File: src/rtl/arb_pkg.sv
// arb_pkg -- shared definitions for the fetch/data memory-port arbiter.
//   arb_state_e : arbiter FSM encoding (IDLE, BUSY, RESP)
//   OWN_I/OWN_D : owner encoding (0 = fetch port, 1 = data port)
//   pick_owner  : grant decision for a new transaction in IDLE
package arb_pkg;

  typedef enum logic [1:0] {
    IDLE = 2'b00,
    BUSY = 2'b01,
    RESP = 2'b10
  } arb_state_e;

  localparam logic OWN_I = 1'b0;
  localparam logic OWN_D = 1'b1;

  // A lone requester always wins; on a tie the port not served last wins,
  // which yields strict alternation while both ports keep requesting.
  function automatic logic pick_owner(input logic fetch_req,
                                      input logic data_req,
                                      input logic last_owner);
    logic winner;
    if (fetch_req && data_req) begin
      winner = ~last_owner;
    end else if (data_req) begin
      winner = OWN_D;
    end else begin
      winner = OWN_I;
    end
    return winner;
  endfunction

endpackage

File: src/rtl/arb_watchdog.sv
// arb_watchdog -- BUSY-phase timeout detector, only instantiated when the
// arbiter is built with ARB_TIMEOUT_EN.
//   clk, rst  : clock and synchronous active-low reset
//   start     : clears the counter (transaction being granted)
//   in_busy   : arbiter is in BUSY this cycle
//   m_ready   : memory completion; a ready on the expiry edge wins
//   expired   : abort the transaction at the coming edge
module arb_watchdog #(
  parameter int TIMEOUT = 16
) (
  input  logic clk,
  input  logic rst,
  input  logic start,
  input  logic in_busy,
  input  logic m_ready,
  output logic expired
);

  localparam logic [7:0] LIMIT = 8'(TIMEOUT - 1);

  logic [7:0] count_r;

  // Count BUSY cycles that pass without a memory completion.
  always_ff @(posedge clk) begin
    if (!rst) begin
      count_r <= 8'd0;
    end else if (start) begin
      count_r <= 8'd0;
    end else if (in_busy && !m_ready) begin
      count_r <= count_r + 8'd1;
    end else begin
      count_r <= count_r;
    end
  end

  // Expiry is gated by m_ready so a completion on the same edge is honoured.
  assign expired = in_busy && !m_ready && (count_r == LIMIT);

endmodule

File: src/rtl/mem_port_arbiter.sv
// mem_port_arbiter -- shares one single-ported, variable-latency memory
// between the core's instruction-fetch port (i_*) and load/store port (d_*).
// One transaction at a time: IDLE grants, BUSY holds m_req until m_ready,
// RESP returns a one-cycle ack with read data to the owner.
//
// Ports:
//   clk, rst                 clock; synchronous active-low reset
//   i_req/i_addr             fetch request (held until i_ack)
//   i_rdata/i_ack            fetched word and one-cycle completion pulse
//   d_req/d_we/d_addr/d_wdata data request (held until d_ack)
//   d_rdata/d_ack            load data and one-cycle completion pulse
//   m_req/m_we/m_addr/m_wdata registered memory request
//   m_rdata/m_ready          memory read data and completion
//   owner                    0 = fetch, 1 = data; valid while busy
//   busy                     transaction in BUSY or RESP
//   err                      pulses with ack when the transaction was aborted
//
// Build option: define ARB_TIMEOUT_EN to abort a BUSY phase after TIMEOUT
// cycles without m_ready (owner gets ack + err, rdata 0). Without it BUSY
// waits indefinitely and err is constant 0.
module mem_port_arbiter #(
  parameter int ADDR_W  = 32,
  parameter int DATA_W  = 32,
  parameter int TIMEOUT = 16
) (
  input  logic              clk,
  input  logic              rst,
  input  logic              i_req,
  input  logic [ADDR_W-1:0] i_addr,
  output logic [DATA_W-1:0] i_rdata,
  output logic              i_ack,
  input  logic              d_req,
  input  logic              d_we,
  input  logic [ADDR_W-1:0] d_addr,
  input  logic [DATA_W-1:0] d_wdata,
  output logic [DATA_W-1:0] d_rdata,
  output logic              d_ack,
  output logic              m_req,
  output logic              m_we,
  output logic [ADDR_W-1:0] m_addr,
  output logic [DATA_W-1:0] m_wdata,
  input  logic [DATA_W-1:0] m_rdata,
  input  logic              m_ready,
  output logic              owner,
  output logic              busy,
  output logic              err
);

  import arb_pkg::*;

  if (TIMEOUT < 2 || TIMEOUT > 255) begin : g_bad_timeout
    $error("mem_port_arbiter: TIMEOUT must lie in 2..255");
  end

  arb_state_e        state_r;
  arb_state_e        state_s;
  logic              last_r;
  logic              last_s;
  logic              grant_s;
  logic              expired_s;

  logic              m_req_s;
  logic              m_we_s;
  logic [ADDR_W-1:0] m_addr_s;
  logic [DATA_W-1:0] m_wdata_s;
  logic [DATA_W-1:0] i_rdata_s;
  logic [DATA_W-1:0] d_rdata_s;
  logic              i_ack_s;
  logic              d_ack_s;
  logic              owner_s;
  logic              busy_s;
  logic              err_s;

`ifdef ARB_TIMEOUT_EN
  logic wd_start_s;
  logic wd_in_busy_s;

  assign wd_start_s   = (state_r == IDLE) && (i_req || d_req);
  assign wd_in_busy_s = (state_r == BUSY);

  arb_watchdog #(
    .TIMEOUT (TIMEOUT)
  ) u_watchdog (
    .clk     (clk),
    .rst     (rst),
    .start   (wd_start_s),
    .in_busy (wd_in_busy_s),
    .m_ready (m_ready),
    .expired (expired_s)
  );
`else
  assign expired_s = 1'b0;
`endif

  assign grant_s = pick_owner(i_req, d_req, last_r);

  // Next-state and next-value logic for every registered output.
  always_comb begin
    state_s   = state_r;
    last_s    = last_r;
    m_req_s   = m_req;
    m_we_s    = m_we;
    m_addr_s  = m_addr;
    m_wdata_s = m_wdata;
    i_rdata_s = i_rdata;
    d_rdata_s = d_rdata;
    owner_s   = owner;
    busy_s    = busy;
    i_ack_s   = 1'b0;
    d_ack_s   = 1'b0;
    err_s     = 1'b0;

    case (state_r)
      IDLE: begin
        if (i_req || d_req) begin
          state_s = BUSY;
          m_req_s = 1'b1;
          owner_s = grant_s;
          busy_s  = 1'b1;
          if (grant_s == OWN_D) begin
            m_we_s    = d_we;
            m_addr_s  = d_addr;
            m_wdata_s = d_wdata;
          end else begin
            // Fetches are always reads with no write payload.
            m_we_s    = 1'b0;
            m_addr_s  = i_addr;
            m_wdata_s = {DATA_W{1'b0}};
          end
        end else begin
          state_s = IDLE;
          busy_s  = 1'b0;
        end
      end

      BUSY: begin
        if (m_ready) begin
          state_s = RESP;
          m_req_s = 1'b0;
          last_s  = owner;
          if (owner == OWN_D) begin
            d_ack_s = 1'b1;
            // A store leaves the load-data register untouched.
            if (!m_we) begin
              d_rdata_s = m_rdata;
            end else begin
              d_rdata_s = d_rdata;
            end
          end else begin
            i_ack_s   = 1'b1;
            i_rdata_s = m_rdata;
          end
        end else if (expired_s) begin
          state_s = RESP;
          m_req_s = 1'b0;
          last_s  = owner;
          err_s   = 1'b1;
          if (owner == OWN_D) begin
            d_ack_s   = 1'b1;
            d_rdata_s = {DATA_W{1'b0}};
          end else begin
            i_ack_s   = 1'b1;
            i_rdata_s = {DATA_W{1'b0}};
          end
        end else begin
          state_s = BUSY;
        end
      end

      RESP: begin
        state_s = IDLE;
        busy_s  = 1'b0;
      end

      default: begin
        state_s = IDLE;
        m_req_s = 1'b0;
        busy_s  = 1'b0;
      end
    endcase
  end

  // State and output registers; reset abandons any access without an ack.
  always_ff @(posedge clk) begin
    if (!rst) begin
      state_r <= IDLE;
      last_r  <= OWN_D;
      m_req   <= 1'b0;
      m_we    <= 1'b0;
      m_addr  <= {ADDR_W{1'b0}};
      m_wdata <= {DATA_W{1'b0}};
      i_rdata <= {DATA_W{1'b0}};
      d_rdata <= {DATA_W{1'b0}};
      i_ack   <= 1'b0;
      d_ack   <= 1'b0;
      owner   <= OWN_I;
      busy    <= 1'b0;
      err     <= 1'b0;
    end else begin
      state_r <= state_s;
      last_r  <= last_s;
      m_req   <= m_req_s;
      m_we    <= m_we_s;
      m_addr  <= m_addr_s;
      m_wdata <= m_wdata_s;
      i_rdata <= i_rdata_s;
      d_rdata <= d_rdata_s;
      i_ack   <= i_ack_s;
      d_ack   <= d_ack_s;
      owner   <= owner_s;
      busy    <= busy_s;
      err     <= err_s;
    end
  end

endmodule

File: config.mk
export PLATFORM = asap7
export DESIGN_NAME = mem_port_arbiter
export DESIGN_NICKNAME = d
export VERILOG_FILES = /design/src/rtl/arb_pkg.sv /design/src/rtl/arb_watchdog.sv /design/src/rtl/mem_port_arbiter.sv
export SDC_FILE = /design/constraint.sdc
export NUM_CORES = 1
export LEC_CHECK = 0
export BUFFER_PORTS_ARGS = -buffer_cell BUFx3_ASAP7_75t_R
export CAP_MARGIN = 10
export CORE_ASPECT_RATIO = 0.8
export CORE_MARGIN = 1
export CORE_UTILIZATION = 40
export CORNER = BC
export CTS_BUF_LIST = BUFx16f_ASAP7_75t_R
export CTS_CLUSTER_DIAMETER = 25
export DETAILED_ROUTE_END_ITERATION = 7
export GPL_TIMING_DRIVEN = 0
export PLACE_DENSITY_LB_ADDON = 0.12
export REMOVE_ABC_BUFFERS = 1
export SLEW_MARGIN = 20
export SYNTH_ARGS = -nofsm -noshare
export SYNTH_HDL_FRONTEND = slang
export SYNTH_HIERARCHICAL = 1
export SYNTH_MINIMUM_KEEP_SIZE = 0
export SYNTH_SLANG_ARGS = --single-unit
File: constraint.sdc
# times in ps, capacitances in fF
create_clock -name clk -period 153 [get_ports clk]
set_input_delay 30.6 -clock clk [delete_from_list [all_inputs] [get_ports clk]]
set_output_delay 30.6 -clock clk [all_outputs]
set_load 2 [all_outputs]
==> impl_metrics.json, run 1 <==
{
  "worst_pin_slew_ps": 90.9,
  "vias": 7269,
  "status": "complete, but fails checks",
  "p_per_area_nw_per_um2": 34400,
  "vias_per_cell": 6.84,
  "grt_overflow": 0,
  "setup_slack_ps": -24.5,
  "p_leak_nw": 91.9,
  "min_path_type": "input pin to register",
  "dpl.cell_count": 925,
  "synth.cell_area_um2": 81.3,
  "grt.total_usage_pct": 10.7,
  "fin_setup_tns_ps": -1958,
  "finalHoldViolCount": 0,
  "cts_buffers": 17,
  "synth_area_per_cell_um2": 0.133,
  "startpoint_type": "register",
  "die_w_um": 17.9,
  "ir_drop_mv": 17.5,
  "nNetsFinal": 1093,
  "die_h_um": 14.8,
  "dpl.hpwl_um": 1490,
  "antenna_left": 0,
  "synthCells": 610,
  "skew_ps": 8.62,
  "cts-htree-levels": 4,
  "grt_max_degree": 63,
  "gp_congestion": 0.563,
  "cts_buffer_depth": 2,
  "max_freq_ghz": 5.63,
  "yosysUniqueCellTypes": 23,
  "slew_viol_final": 0,
  "initial_core_util_pct": 41.2,
  "synthTopCellsByArea": "DFFHQNx1, OA211x2, INVx1",
  "max-cap-violations": 0,
  "num_rows": 46,
  "setup_viol": 129,
  "totalWireLength_um": 2450,
  "clk_pin_slew_ps": 9,
  "cts_num_sinks": 137,
  "yosysTopAreaCellShare_pct": 49.1,
  "dr.pass1.iters": 4,
  "synthFlopType": "DFFHQNx1",
  "ys_ff_latch": 137,
  "whs_ps": 2.67,
  "critical_path_class": "register to register",
  "synthArstFlopShare_pct": 0,
  "cts-root-buf": "BUFx16f",
  "io_pins": 269,
  "yosysTopAreaCell": "DFFHQNx1",
  "cts_tree": "built",
  "core_area_um2": 197,
  "port_buffers": 267,
  "finalCriticalPeriod_ps": 178,
  "drive_gt1_share_pct": 62.9,
  "rsz0062_at_grt": "true",
  "fin_cells": 1063,
  "maxSlewHeadroom_pct": 71.6,
  "cp_max_fo": 8,
  "clk-insertion-delay-late_ps": 49,
  "endpoint_kind": "register",
  "grt_pass1_vias": 6937,
  "post-route-period-util_pct": 116,
  "drtIter0Drc": 185,
  "area_delta_synth_final_pct": 56.6,
  "cp.required_ps": 190,
  "seq_area_frac_synth_pct": 49.1,
  "wl_per_cell_um": 2.30,
  "cp_data_arrival_time_ps": 215,
  "die_area_um2": 265,
  "fillers": 959,
  "violations": "negative setup slack",
  "synth_commonest_cells": "DFFHQNx1, INVx1, OA211x2",
  "grt_pass1_wl_um": 3550,
  "ys_warn_count": 32,
  "antenna_cells": 0,
  "drcViolationCount": 0
}
cells in the final DEF, fill, tap and decap left out, drive strengths merged, types with 32 or more instances in the layout:
cell / instances
AND2: 35
DFFHQN: 137
AO221: 32
BUF: 395
OA211: 98
INV: 148
AO32: 33
NAND2: 67
power breakdown:
group          internal, mW  switching [mW]  total [mW]
logic                 0.497           0.363       0.861
clock network          1.29           0.690        1.98
registers              1.50          0.0473        1.54
total                  3.28            1.10        4.38
cell type report:
type,instances,area (µm²),share of cell area [%]
Multi-Input combinational cell,289,34.7,27.2
Tie cell,1,0.0437,0.0343
Tap cell,92,2.68,2.11
Sequential cell,137,40.0,31.4
Timing Repair Buffer,374,36.0,28.3
Clock buffer,21,6.74,5.29
Clock inverter,10,1.09,0.859
Inverter,139,6.14,4.82
worst max-delay path, cell delays in order, from the launching register on:
cell and delay, ps:
DFFHQNx1 39, BUFx3 15, INVx2 5, OR4x2 34, BUFx16f 20, BUFx16f 18, NAND2x2 9, OA211x2 20
routing by layer:
metal / vias to the layer above / GRT usage (%) / wire [µm]
M6: 0 / 0 / 0
M3: 553 / 20.8 / 1110
M5: 0 / 4.94 / 191
M2: 3768 / 21.7 / 875
M1: 2775 / - / -
M4: 173 / 5.27 / 272
M7: - / 0 / 0
stage by stage:
stage	power (mW)	setup WS (ps)	utilization [%]	area, µm²
detailed placement	2.25	-88.5	53.2	105
global placement	2.25	-172	52.0	103
floorplan	1.93	-132	-	76.5
CTS	4.35	-23.7	62.9	124
finish	4.38	-24.5	64.6	127
global route	4.48	-30.3	64.6	127
logic make-up after synthesis:
kind of cell	after synthesis	share of synthesized area, %
buffers and inverters	192	13.4
AO/OA/AOI/OAI	170	25.4
flip-flops	137	49.1
AND/OR/NAND/NOR	110	12.0
other	1	0.0538
final timing paths:
check	startpoint	endpoint	slack [ps]	cells past startpoint
max	owner	i_rdata[5]	-25	7
min	m_rdata[5]	d_rdata[5]	3	2
max reg2reg	owner	i_rdata[5]	-25	7
min reg2reg	m_wdata[7]	m_wdata[7]	46	2
sequential cells by signal, indices dropped and copies added (netlist names):
| name | flops |
|---|---|
| busy | 1 |
| d_rdata | 32 |
| m_wdata | 32 |
| i_rdata | 32 |
| i_ack | 1 |
| d_ack | 1 |
| m_req | 1 |
| owner | 1 |
| last_r | 1 |
| state_r | 2 |
| m_addr | 32 |
| m_we | 1 |
timing repair:
item | CTS | global route
resized for setup | 86 | 30
hold buffers | 42 | 7
endpoints found under the setup margin | 134 | 142
pin swaps | 46 | 23
setup buffers | 22 | 16
gates cloned | 18 | 6
hold endpoints to repair | 51 | 12
No activity file was read; power rests on OpenSTA's default activity.
==> run 2, diff against run 1 <==
--- a/config.mk
+++ b/config.mk
@@ -9,7 +9,7 @@
 export CAP_MARGIN = 10
 export CORE_ASPECT_RATIO = 0.8
 export CORE_MARGIN = 1
-export CORE_UTILIZATION = 40
+export CORE_UTILIZATION = 45
 export CORNER = BC
 export CTS_BUF_LIST = BUFx16f_ASAP7_75t_R
 export CTS_CLUSTER_DIAMETER = 25
==> run 2 against run 1 <==
Compared with the run above: the run still ends with negative setup slack unresolved; critical path depth down 3; worst hold slack better by 1.3 ps; first-iteration DRC count up 14%; fmax down 13%; cell area down 4.5%; critical endpoint is now m_wdata[10]; clock-buffer cell count down 3; non-clock buffer count down 33; wire length down 8.0%; cell count down 3.8%; total power down 4.9%.
==> impl_metrics.json, run 2 (same netlist as run 1, synthesis figures left out) <==
{
  "setup_slack_ps": -50.7,
  "grt_overflow": 0,
  "wl_per_cell_um": 2.20,
  "worst_pin_slew_ps": 157,
  "die_w_um": 17.0,
  "clkPwrFrac_pct": 43.4,
  "setup_viol": 132,
  "placed_cell_area_um2": 104,
  "grt_pass1_wl_um": 3350,
  "design_area_um2": 122,
  "cts-htree-levels": 4,
  "cp_data_arrival_time_ps": 237,
  "fin_setup_tns_ps": -3218,
  "max-cap-violations": 0,
  "finalCriticalPeriod_ps": 204,
  "power.internal_mw": 3.09,
  "cp_cell_sequence": "BUFx3, BUFx16f, AND4x2, AO32x1",
  "gp_congestion": 0.554,
  "final_cell_mix": "BUFx3, INVx1, DFFHQNx1, OA211x2",
  "cp_slowest_stage_delay_ps": 59,
  "slowest_stage": "AND4x2",
  "cp_max_fo": 79,
  "whs_ps": 3.94,
  "p_leak_nw": 86.0,
  "num_rows": 44,
  "cts_buffer_depth": 2,
  "p_per_area_nw_per_um2": 34300,
  "endpoint_kind": "register",
  "path_delay_family": "buffers and inverters",
  "io_pins": 269,
  "die_area_um2": 239,
  "hold_start": "m_rdata[18]",
  "crit_buf_inv": 2,
  "cts_buffers": 17,
  "totalWireLength_um": 2250,
  "cts_num_sinks": 137,
  "nNetsFinal": 1056,
  "drive_gt1_share_pct": 59.3,
  "cp.required_ps": 186,
  "vias_per_cell": 6.97,
  "clk_pin_slew_ps": 10,
  "cts-root-buf": "BUFx16f",
  "vias": 7131,
  "swShare_pct": 25.8,
  "antenna_cells": 0,
  "port_buffers": 267,
  "clk-insertion-delay-late_ps": 45,
  "reg2reg_from": "owner",
  "cts_tree": "built",
  "status": "complete, but fails checks",
  "rsz0062_at_grt": "true",
  "max_freq_ghz": 4.91,
  "slew_viol_final": 0,
  "startpoint_type": "input pin",
  "skew_ps": 3.38,
  "drcViolationCount": 0,
  "cp-startpoint": "rst",
  "p_sw_mw": 1.08,
  "min_path_type": "input pin to register",
  "p_seq_share_pct": 37.1,
  "grt_max_degree": 79,
  "area_delta_synth_final_pct": 49.7,
  "ir_drop_mv": 16.4,
  "antenna_left": 0,
  "dpl.hpwl_um": 1380,
  "finalHoldViolCount": 0,
  "dr.pass1.iters": 5,
  "final_common_cell": "BUFx3",
  "drtIter0Drc": 211,
  "post-route-period-util_pct": 133,
  "maxSlewHeadroom_pct": 50.8,
  "core_area_um2": 178,
  "violations": "negative setup slack",
  "pwr-share-comb_pct": 19.5,
  "initial_core_util_pct": 45.8,
  "grt_pass1_vias": 6903,
  "fillers": 856,
  "die_h_um": 14.0,
  "critical_path_class": "input pin to register",
  "grt.total_usage_pct": 11.1
}
[run 2: power groups by stage]
stage / Sequential [mW] / Combinational (mW) / Clock (mW)
2_1_floorplan: 1.57 / 0.365 / 0
3_3_place_gp: 1.57 / 0.670 / 0
3_5_place_dp: 1.57 / 0.670 / 0
4_1_cts: 1.55 / 0.795 / 1.82
5_1_grt: 1.55 / 0.845 / 1.86
6_report: 1.55 / 0.814 / 1.81
[run 2: metal layers]
metal	share of wire (%)	wire length, µm	global-route usage, %
M3	44	988	20.3
M5	7.9	179	5.75
M4	13	303	5.82
M2	35	783	22.8
M7	0	0	0
M6	0	0	0
[run 2: worst paths after layout]
check / end / slack [ps] / cells after the start
max: m_wdata[10] / -51 / 4
min: i_rdata[18] / 4 / 2
max reg2reg: d_rdata[6] / -24 / 6
min reg2reg: m_wdata[19] / 46 / 2
[run 2: cell type report]
type	instances	area [µm²]	area share (%)
tie	1	0.0437	0.0359
tap	88	2.57	2.11
clock buffer	18	5.77	4.74
sequential	137	40.0	32.8
timing repair buffer	341	32.8	26.9
clock inverter	14	1.39	1.14
multi-input combinational	285	33.0	27.1
inverter	139	6.14	5.04
[run 2: repair_timing]
action,in CTS,in global routing
setup buffers,19,6
gates resized for setup,64,12
endpoints found under the hold margin,33,0
endpoints found under the setup margin,133,135
pin swaps,17,37
cloned,12,5
hold buffers,33,0
[run 2: per-stage QoR]
step	setup slack (ps)	total power [mW]	cells	util (%)
2_1_floorplan	-132	1.93	557	-
3_3_place_gp	-170	2.24	912	57.7
3_5_place_dp	-88.9	2.24	919	58.7
4_1_cts	-24.2	4.16	1015	67.7
5_1_grt	-33.9	4.25	1023	68.5
6_report	-50.7	4.17	1023	68.5
==> run 3, diff against run 2 <==
==> constraint.sdc (replaced) <==
# times in ps, capacitances in fF
create_clock -name clk -period 160 [get_ports clk]
set_input_delay 32 -clock clk [delete_from_list [all_inputs] [get_ports clk]]
set_output_delay 32 -clock clk [all_outputs]
set_load 2 [all_outputs]
==> run 3 against run 2 <==
Compared with the run above: the flow still finishes with violations (negative setup slack); largest cell class unchanged; via count increased by 0.45%; highest routed layer unchanged; wire length grew 0.27%; total power fell by 4.6%; largest power group unchanged; clock skew increased by 0.058 ps.
==> impl_metrics.json, run 3 (same netlist as run 1, synthesis figures left out) <==
{
  "nNetsFinal": 1057,
  "maxSlewHeadroom_pct": 68.7,
  "post-route-util_pct": 68.8,
  "drtIter0Drc": 193,
  "violations": "negative setup slack",
  "min_path_type": "input pin to register",
  "slowest_stage": "OR5x2",
  "status": "complete, but fails checks",
  "p_per_area_nw_per_um2": 32500,
  "grt_overflow": 0,
  "ir_drop_mv": 15.7,
  "die_h_um": 14.0,
  "grt_pass1_vias": 6868,
  "fillers": 853,
  "final_cell_mix": "BUFx3, INVx1, DFFHQNx1, OA211x2, NAND2x2",
  "cp_slowest_stage_delay_ps": 43,
  "cts_num_sinks": 137,
  "rsz0062_at_grt": "true",
  "multi_input_area_um2": 33.8,
  "antenna_cells": 0,
  "skew_ps": 3.44,
  "cp_data_arrival_time_ps": 211,
  "cts_buffer_depth": 2,
  "finalHoldViolCount": 0,
  "port_buffers": 267,
  "critical_path_class": "register to register",
  "gp_congestion": 0.554,
  "cp_max_fo": 8,
  "drcViolationCount": 0,
  "worst_pin_slew_ps": 100,
  "slew_viol_final": 0,
  "cts_tree": "built",
  "dr.pass1.iters": 4,
  "finalCriticalPeriod_ps": 177,
  "p_leak_nw": 86.6,
  "crit_buf_inv": 3,
  "post-route-period-util_pct": 111,
  "drive_gt1_share_pct": 60.0,
  "endpoint_kind": "register",
  "totalWireLength_um": 2260,
  "clk-insertion-delay-late_ps": 45,
  "cts-htree-levels": 4,
  "dp_slack_ps": -81.9,
  "startpoint_type": "register",
  "setup_slack_ps": -17.4,
  "cp.required_ps": 194,
  "grt_pass1_wl_um": 3310,
  "cts-root-buf": "BUFx16f",
  "clk_pin_slew_ps": 10,
  "cp_cell_sequence": "BUFx3, OR5x2, BUFx6f, BUFx12f, NAND2x1, OA211x2",
  "area_delta_synth_final_pct": 50.5,
  "final_common_cell": "BUFx3",
  "die_w_um": 17.0,
  "grt_max_degree": 79,
  "whs_ps": 6.25,
  "setup_viol": 128,
  "cts_buffers": 17,
  "num_rows": 44,
  "path_delay_family": "buffers and inverters",
  "vias_per_cell": 7.00,
  "grt.total_usage_pct": 10.9,
  "dpl.hpwl_um": 1380,
  "seq_area_um2": 40.0,
  "wl_per_cell_um": 2.21,
  "initial_core_util_pct": 45.8,
  "die_area_um2": 239,
  "io_pins": 269,
  "vias": 7163,
  "max_freq_ghz": 5.64,
  "max-cap-violations": 0,
  "core_area_um2": 178,
  "antenna_left": 0
}
==> run 3: cell count changes in the layout (fill, tap and decap cells not counted), moves of 2 or more <==
cell,change
NAND2x1,-10
BUFx3,-3
BUFx8,-2
NAND2x2,+10
BUFx6f,+2
==> run 3: path summary, 6_finish.rpt <==
kind,start,end,slack (ps),cells past startpoint
min reg2reg,m_wdata[14],m_wdata[14],46,2
max,owner,d_rdata[29],-17,6
min,m_rdata[15],d_rdata[15],6,2
max reg2reg,owner,d_rdata[29],-17,6
==> run 3: cell type report <==
| type | instances | share of cell area (%) |
|---|---|---|
| clock buffer | 18 | 4.72 |
| clock inverter | 14 | 1.13 |
| inverter | 139 | 5.01 |
| multi-input combinational | 287 | 27.6 |
| tie | 1 | 0.0358 |
| sequential | 137 | 32.7 |
| tap | 88 | 2.10 |
| timing repair buffer | 340 | 26.7 |
==> run 3: per-stage QoR <==
stage	setup TNS [ps]	instance area [µm²]	std cells	total power, mW
after floorplan	-11543	76.5	557	1.85
after global placement	-17259	102	912	2.14
after detailed placement	-6886	104	919	2.14
after CTS	-984	119	1014	3.96
after global routing	-1870	122	1024	4.06
final	-1418	122	1024	3.98
==> run 3: per-layer routing <==
layer	routed length (µm)	track usage, %	part of all wire [%]
M2	762	22.4	34
M3	999	20.2	44
M4	324	5.91	14
M5	173	5.51	7.7
M6	0	0	0
M7	0	0	0
==> run 3: power breakdown <==
part,switching [mW],internal [mW],leakage [nW]
logic,0.327,0.445,57.6
clock network,0.652,1.07,6.73
registers,0.0476,1.43,22.3
==> run 3: timing repair <==
| action | CTS | global route |
|---|---|---|
| setup buffers | 19 | 4 |
| hold buffers | 33 | 0 |
| endpoints found under the setup margin | 128 | 134 |
| pin swaps | 30 | 30 |
| resized for setup | 50 | 35 |
| gates cloned | 11 | 7 |
| hold endpoints to repair | 33 | 0 |
